==> config.mk <==
export PLATFORM = asap7
export DESIGN_NAME = uart_8n1_rx_buffer
export DESIGN_NICKNAME = d
export VERILOG_FILES = /design/src/rtl/uart_8n1_pkg.sv /design/src/rtl/uart_sync_fifo.sv /design/src/rtl/uart_8n1_rx_buffer.sv
export SDC_FILE = /design/constraint.sdc
export NUM_CORES = 1
export LEC_CHECK = 0
export ABC_AREA = 1
export BUFFER_PORTS_ARGS = -buffer_cell BUFx2_ASAP7_75t_R
export CAP_MARGIN = 30
export CORE_ASPECT_RATIO = 0.5
export CORE_MARGIN = 0.75
export CORE_UTILIZATION = 61
export CORNER = WC
export CTS_CLUSTER_SIZE = 24
export DETAILED_ROUTE_END_ITERATION = 6
export PLACE_DENSITY = 0.81
export SLEW_MARGIN = 10
export SYNTH_ARGS = -nofsm -noshare
export SYNTH_HDL_FRONTEND = slang
export SYNTH_SLANG_ARGS = --single-unit
==> constraint.sdc <==
# times in ps, capacitances in fF
create_clock -name clk_baud_16x -period 620 [get_ports clk_baud_16x]
set_clock_uncertainty 10 [all_clocks]
set_input_delay 124 -clock clk_baud_16x [delete_from_list [all_inputs] [get_ports clk_baud_16x]]
set_output_delay 124 -clock clk_baud_16x [all_outputs]
set_load 2 [all_outputs]
==> src/rtl/uart_8n1_pkg.sv <==
// rtl/uart_8n1_pkg.sv - shared constants and types for the 8N1 UART receive buffer
// Contents:
//   DATA_WIDTH  : received frame payload width (8)
//   ENTRY_WIDTH : FIFO entry width, 9 ({error, data}) when UART_RX_BUFFER_ERR_TAG_EN
//                 is defined, otherwise 8 (data only)
//   rx_state_t  : receiver handshake FSM states (IDLE, ARM, RECV)
package uart_8n1_pkg;

  localparam int DATA_WIDTH = 8;

`ifdef UART_RX_BUFFER_ERR_TAG_EN
  localparam int ENTRY_WIDTH = DATA_WIDTH + 1;
`else
  localparam int ENTRY_WIDTH = DATA_WIDTH;
`endif

  typedef enum logic [1:0] {
    IDLE = 2'd0,
    ARM  = 2'd1,
    RECV = 2'd2
  } rx_state_t;

endpackage

==> src/rtl/uart_sync_fifo.sv <==
// rtl/uart_sync_fifo.sv - single-clock first-word-fall-through FIFO with occupancy count
// Ports:
//   clk        : clock
//   reset      : synchronous active-high reset
//   clear      : synchronous flush (wins over push/pop in the same cycle)
//   push       : write request; accepted when not full, or when full with a pop this cycle
//   push_data  : entry to write
//   pop        : remove head entry (ignored when empty)
//   head_data  : head entry, forced to 0 while empty
//   valid      : FIFO non-empty
//   full       : FIFO holds 2**DEPTH_LOG2 entries
//   count      : occupancy, 0..2**DEPTH_LOG2
module uart_sync_fifo #(
  parameter int WIDTH      = 8,
  parameter int DEPTH_LOG2 = 4
) (
  input  logic                  clk,
  input  logic                  reset,
  input  logic                  clear,
  input  logic                  push,
  input  logic [WIDTH-1:0]      push_data,
  input  logic                  pop,
  output logic [WIDTH-1:0]      head_data,
  output logic                  valid,
  output logic                  full,
  output logic [DEPTH_LOG2:0]   count
);

  localparam int                  DEPTH      = 1 << DEPTH_LOG2;
  localparam logic [DEPTH_LOG2:0] FULL_COUNT = (DEPTH_LOG2 + 1)'(DEPTH);
  localparam logic [DEPTH_LOG2:0] CNT_ONE    = (DEPTH_LOG2 + 1)'(1);
  localparam logic [DEPTH_LOG2-1:0] PTR_ONE  = DEPTH_LOG2'(1);

  logic [WIDTH-1:0]      mem [DEPTH];
  logic [DEPTH_LOG2-1:0] wr_ptr;
  logic [DEPTH_LOG2-1:0] rd_ptr;
  logic                  do_pop;
  logic                  do_push;

  assign valid   = (count != '0);
  assign full    = (count == FULL_COUNT);
  assign do_pop  = pop && valid;
  // When full, a concurrent pop frees the slot at rd_ptr (== wr_ptr), so the
  // new entry lands there and becomes the tail.
  assign do_push = push && (!full || do_pop);

  // Storage is not reset; masking keeps the head at 0 while nothing is queued.
  assign head_data = valid ? mem[rd_ptr] : '0;

  always_ff @(posedge clk) begin
    if (reset || clear) begin
      wr_ptr <= '0;
      rd_ptr <= '0;
      count  <= '0;
    end else begin
      if (do_push) wr_ptr <= wr_ptr + PTR_ONE;
      if (do_pop)  rd_ptr <= rd_ptr + PTR_ONE;
      if (do_push && !do_pop)      count <= count + CNT_ONE;
      else if (do_pop && !do_push) count <= count - CNT_ONE;
    end
  end

  always_ff @(posedge clk) begin
    if (do_push && !reset && !clear) mem[wr_ptr] <= push_data;
  end

endmodule

==> src/rtl/uart_8n1_rx_buffer.sv <==
// rtl/uart_8n1_rx_buffer.sv - keeps an 8N1 receiver armed and buffers its frames in a FIFO
// Optional feature macro: UART_RX_BUFFER_ERR_TAG_EN (errored frames stored with an error tag)
// Ports:
//   clk_baud_16x : sole clock (16x baud)
//   reset        : synchronous active-high reset
//   recv_data    : received byte from the receiver
//   recv_busy    : receiver is in a receive cycle
//   recv_error   : receiver frame-error pulse, valid in the capture cycle
//   recv_read    : arm request to the receiver
//   out_data     : head-of-FIFO byte
//   out_error    : head entry error tag (0 when the tag feature is disabled)
//   out_valid    : FIFO non-empty
//   out_ready    : consumer accepts head this cycle
//   fifo_count   : current occupancy
//   overflow     : sticky, a frame was dropped for lack of space
//   err_count    : saturating count of errored frames
//   clear        : synchronous flush of FIFO, overflow and err_count
module uart_8n1_rx_buffer
  import uart_8n1_pkg::*;
#(
  parameter int DEPTH_LOG2    = 4,
  parameter int ERR_CNT_WIDTH = 8
) (
  input  logic                     clk_baud_16x,
  input  logic                     reset,
  input  logic [7:0]               recv_data,
  input  logic                     recv_busy,
  input  logic                     recv_error,
  output logic                     recv_read,
  output logic [7:0]               out_data,
  output logic                     out_error,
  output logic                     out_valid,
  input  logic                     out_ready,
  output logic [DEPTH_LOG2:0]      fifo_count,
  output logic                     overflow,
  output logic [ERR_CNT_WIDTH-1:0] err_count,
  input  logic                     clear
);

  localparam logic [ERR_CNT_WIDTH-1:0] ERR_ONE = ERR_CNT_WIDTH'(1);

  rx_state_t              state;
  logic                   capture;
  logic                   push;
  logic                   fifo_full;
  logic [ENTRY_WIDTH-1:0] push_entry;
  logic [ENTRY_WIDTH-1:0] head_entry;

  // The receiver drops busy once the frame is complete; that cycle carries data/error.
  assign capture = (state == RECV) && !recv_busy;

`ifdef UART_RX_BUFFER_ERR_TAG_EN
  assign push       = capture && !clear;
  assign push_entry = {recv_error, recv_data};
  assign out_error  = head_entry[DATA_WIDTH];
`else
  assign push       = capture && !recv_error && !clear;
  assign push_entry = recv_data;
  assign out_error  = 1'b0;
`endif

  assign out_data = head_entry[DATA_WIDTH-1:0];

  uart_sync_fifo #(
    .WIDTH      (ENTRY_WIDTH),
    .DEPTH_LOG2 (DEPTH_LOG2)
  ) u_fifo (
    .clk       (clk_baud_16x),
    .reset     (reset),
    .clear     (clear),
    .push      (push),
    .push_data (push_entry),
    .pop       (out_ready),
    .head_data (head_entry),
    .valid     (out_valid),
    .full      (fifo_full),
    .count     (fifo_count)
  );

  // recv_read is registered alongside the state so it is high exactly in ARM.
  always_ff @(posedge clk_baud_16x) begin
    if (reset) begin
      state     <= IDLE;
      recv_read <= 1'b0;
    end else begin
      case (state)
        IDLE: begin
          state     <= ARM;
          recv_read <= 1'b1;
        end
        ARM: begin
          if (recv_busy) begin
            state     <= RECV;
            recv_read <= 1'b0;
          end
        end
        RECV: begin
          if (!recv_busy) begin
            state     <= ARM;
            recv_read <= 1'b1;
          end
        end
        default: begin
          state     <= IDLE;
          recv_read <= 1'b0;
        end
      endcase
    end
  end

  always_ff @(posedge clk_baud_16x) begin
    if (reset || clear) begin
      overflow  <= 1'b0;
      err_count <= '0;
    end else begin
      // A full FIFO still accepts the push when the head leaves in the same cycle.
      if (push && fifo_full && !out_ready) overflow <= 1'b1;
      if (capture && recv_error && (err_count != '1)) err_count <= err_count + ERR_ONE;
    end
  end

endmodule

# After elaboration in Yosys (flattened, before gate mapping)
# Memories as Yosys holds them, arrays and structs flattened. A register that Yosys moved wholly into a read port is not among the register bits.
# Index checks and enable logic that the tools add are counted.
# classes
addsub	5
multipliers	0
n_div	0
magnitude_cmp	0
n_eq_ne	6
n_shift	0
muxes	13
n_bitwise	0
reduce_logical	27
# ops
operator	count
logical AND 1 bit	13
2-to-1 mux 5 bit	2
adder 4 x 1 -> 4 bit (second input constant)	2
adder 8 x 1 -> 8 bit (second input constant)	1
logical NOT 1 bit	8
2-to-1 mux 4 bit	2
2-to-1 mux 8 bit	1
!= test 8 bit (second input constant)	1
one-hot mux 2 bit (3 select lines)	1
adder 5 x 1 -> 5 bit (second input constant)	1
equality test 5 bit (second input constant)	1
nonzero test 5 bit	1
subtractor 5 x 1 -> 5 bit (second input constant)	1
2-to-1 mux 1 bit	4
2-to-1 mux 2 bit	2
!= test 2 bit (second input constant)	2
one-hot mux 1 bit (3 select lines)	1
equality test 2 x 1 -> 1 bit (second input constant)	1
equality test 2 bit (second input constant)	1
logical NOT 2 bit	1
logical OR 1 bit	2
AND reduction 2 bit	1
nonzero test 2 bit	1
# word_totals
regBits	25
latch_bits	0
ramBits	128
mem_bits_ro	0
input_bits	14
word_cells	59
memories	1
# mem_list
memory	depth	word_bits	read_ports	rd_ports_with_merged_regs	write_ports	line_no	text
u_fifo.mem	16	8	1	1	1	uart_sync_fifo.sv:34	logic [WIDTH-1:0] mem [DEPTH];

# Longest topological paths before layout
# depth
depth_word	9
ltp_mapped	12
mapped_depth_nobuf	11

# Modules after synthesis
# From an unflattened synthesis, not the netlist that was laid out.
# unflattened
hier_cells	995
hier_area_um2	123.274
# modules_own_cells
mod	n_inst	cells_per_inst	area_each_um2	seq_area_each_um2
uart_sync_fifo	1	906	112.587	42.282
uart_8n1_rx_buffer	1	89	10.687	3.208

# Least setup slack after synthesis
# Ideal clock, no wire load.
# synth_path
path_type	register to register
start	register u_fifo.count[0]
end	register u_fifo.count[3]
setup_time_ps	28.6
arrival_time_ps	498.9
t_required_ps	581.4
setup_slack_ps	82.5
stages_incl_launch_ff	11
path_buffers	0
synth_period_minus_slack_ps	537.5
cell_sequence	DFFHQNx1 -> NAND2x2 -> NOR2x2 -> AOI21x1 -> INVx3 -> AOI21x1 -> AOI21x1 -> FAx1 -> OAI21x1 -> OAI21x1 -> OA21x2
# synth_via
elab_chain_cells	7
word_cells_on_any_way	15
classes_between	2 x add/sub; 1 x eq/ne; 2 x mux; 10 x reduce/logical
# synth_rtl
element	line_no	text
start: declaration	uart_sync_fifo.sv:26	output logic [DEPTH_LOG2:0] count
start signal: assignment	uart_sync_fifo.sv:58	if (do_push && !do_pop) count <= count + CNT_ONE;
start signal: assignment	uart_sync_fifo.sv:59	else if (do_pop && !do_push) count <= count - CNT_ONE;
branches (longest 7 deep; another with subtractor 5 x 1 -> 5 bit)	--	
# Parallel ways; which one is timed is not known. The select of a mux whose other input is x is not followed.
# A chain may end at the register's enable or synchronous reset.

==> flow_summary_export.csv <==
group,metric,value,unit
status,status,"finished, violations left",
status,violations,"setup timing",
worst_setup_path,critPathLaunchType,"flip-flop",
clock_tree,root_buffer,"BUFx4",
finish,syn2layout_area_growth,8.32,%
worst_setup_path,worst_ep_required_time,486,ps
detailed_routing,wl_m2,843,um
finish,multiInputGateArea,55.5,um^2
yosys,yosysWarnings,1,
timing,rsz0062_at_grt,"true",
detailed_routing,drt-pass1-iter-count,3,
placed_design,dp_cells,894,
floorplanning,start_util,0.629,
placed_design,gp_congestion,0.542,
detailed_routing,ant_nets,0,
timing,setup_violations,8,
detailed_routing,m3_length,958,um
yosys,synth_area,109,um^2
global_route,grt_pass1_wl,3.38,mm
detailed_routing,via_per_inst,7.77,
placed_design,dp_hpwl,1.34,mm
finish,final_cell_mix,"AO21x1 (245), DFFHQNx1 (154), NOR2x1 (90)",
floorplanning,die_w,20.4,um
worst_setup_path,worstSetupPathType,"reg -> out",
floorplanning,rows,34,
clock_tree,cts_tree,"built",
finish,fillers,843,
yosys,syn_inst,834,
floorplanning,die_area,224,um^2
timing,hold_viol,0,
hold_path,hold_path_class,"in -> reg",
timing,fin_crit,645,ps
worst_setup_path,crit_path_max_fanout,12,
global_route,grt_pass1_vias,6754,
clock_tree,numCtsBuffers,17,
worst_setup_path,cp-end-kind,"primary output",
timing,fmax,1550,MHz
detailed_routing,m4_length,305,um
yosys,ys_seq_area_frac,0.417,
detailed_routing,wl_per_cell,2.28,um
timing,drv_slew,0,
clock_tree,clockBufferDepth,2,
floorplanning,ioPinCount,39,
flow_run,maxCapViolCount,0,
timing,fin_crit_sh,1.04,
finish,final_layout_size_suffix_gt1_frac,0.237,
worst_setup_path,worstPathArrival,511,ps
floorplanning,fp.coreArea,174,um^2
power,vdd_drop_max,1.82,mV
power,power_density,4440,mW/mm^2
finish,fin_cells,940,
clock_tree,h-tree-depth,4,
power,p_leak,1760,nW
yosys,syn-mean-instance-area,0.131,um^2
placed_design,io_buffers,37,
clock_tree,clk_latency,124,ps
detailed_routing,drt_iter0_drc,162,
yosys,synth.distinct_cells,35,
global_route,track_usage,0.120,
finish,fin_nets,874,
finish,n_antenna_cell,0,
finish,layout_commonest_cell,"AO21x1",
detailed_routing,num_vias,7302,
placed_design,dp_slack,59.0,ps
power,p_total,0.000526,W
clock_tree,clk_pin_slew,25,ps
global_route,gr-total-overflow,0,
detailed_routing,drc,0,
yosys,synth-seq-cells,156,
timing,setup_slack,-25.1,ps
global_route,grt_start_max_net_pins,33,
clock_tree,cts_sinks,156,
timing,tightest_slew,224,ps
finish,seqCellArea,45.5,um^2
timing,relSlewSlack,0.299,
yosys,synth_nets,849,
floorplanning,die_h,11.0,um
timing,holdWs,63.4,ps
detailed_routing,totalWireLength,2.14,mm
clock_tree,cts_hold_buf,0,
layer usage:
layer  GRT usage  part of all wire
M2         0.293              0.39
M3         0.222              0.45
M4        0.0476              0.14
M5        0.0247             0.014
M6             0            0.0014
M7             0                 0
logic make-up after synthesis:
group / synth area share
AO/OA/AOI/OAI: 0.297
XOR/XNOR: 0.00441
adder cells (fa/ha/maj): 0.00187
buffers and inverters: 0.0750
flip-flops: 0.417
other: 0.000401
AND/OR/NAND/NOR: 0.204
critical path: stages, from the launching register on:
cell and delay [ps]:
DFFHQNx2 100, BUFx12f 43, BUFx12f 33, AO21x1 33, AO21x1 36, NAND2x1 27, NAND2x1 17, AO21x1 39
AOI21x1 20, BUFx3 36
registers in the layout (all words and copies together) (netlist names), named ones only:
register	cells
u_fifo.rd_ptr	4
u_fifo.mem	128
u_fifo.count	5
overflow	1
err_count	8
state	2
u_fifo.wr_ptr	4
per-stage QoR:
stage	cell area [um^2]	TNS, ps	util
4_1_cts	118	-159	0.678
2_1_floorplan	109	0	-
5_1_grt	118	-306	0.682
3_3_place_gp	109	0	0.628
6_report	118	-180	0.682
3_5_place_dp	109	0	0.628
power breakdown:
group | internal, W | switching (W) | total [W]
logic | 0.0000204 | 0.0000253 | 0.0000468
registers | 0.000239 | 0.00000263 | 0.000242
clock network | 0.000142 | 0.0000948 | 0.000237
cell type report:
type                            instances  area share
Timing Repair Buffer                   62      0.0583
Tie cell                                1    0.000370
Timing Repair inverter                  1    0.000863
Sequential cell                       156       0.385
Multi-Input combinational cell        578       0.469
Inverter                               42      0.0184
Clock inverter                          8     0.00838
Clock buffer                           24      0.0431
Tap cell                               68      0.0168
synth_stat cells, drive strengths merged:
cell | number | area share
OA211 | 2 | 0.0021
AND3 | 15 | 0.014
OR3 | 2 | 0.0016
NAND3 | 4 | 0.0059
OAI21 | 20 | 0.021
AOI21 | 18 | 0.019
NAND2 | 90 | 0.077
XOR2 | 3 | 0.0044
FA | 1 | 0.0019
NOR3 | 3 | 0.0044
INV | 42 | 0.019
AND2 | 19 | 0.021
DFFHQN | 156 | 0.42
NOR2 | 94 | 0.077
AOI211 | 2 | 0.0032
AO21 | 251 | 0.20
TIELO | 1 | 0.00040
OA21 | 51 | 0.048
OR4 | 2 | 0.0020
AOI221 | 1 | 0.0019
BUF | 57 | 0.056
timing repair:
action	4_1_cts	5_1_grt
pin swaps	1	4
setup buffers	5	0
gates cloned	8	1
gates resized for setup	42	15
setup endpoints to repair	8	8
path summary, 6_finish.rpt:
check,end,depth (start not counted),from,slack [ps]
worst max-delay path,out_data[0],9,flip-flop,-25
worst min-delay path,u_fifo.mem[0][1]$_DFFE_PP_,2,recv_data[1],63
worst min register to register,u_fifo.mem[5][7]$_DFFE_PP_,1,u_fifo.mem[5][7]$_DFFE_PP_,66
worst max register to register,u_fifo.mem[4][2]$_DFFE_PP_,10,u_fifo.count[0]$_SDFFE_PP0P_,94
(Power assumes the default switching activity.)
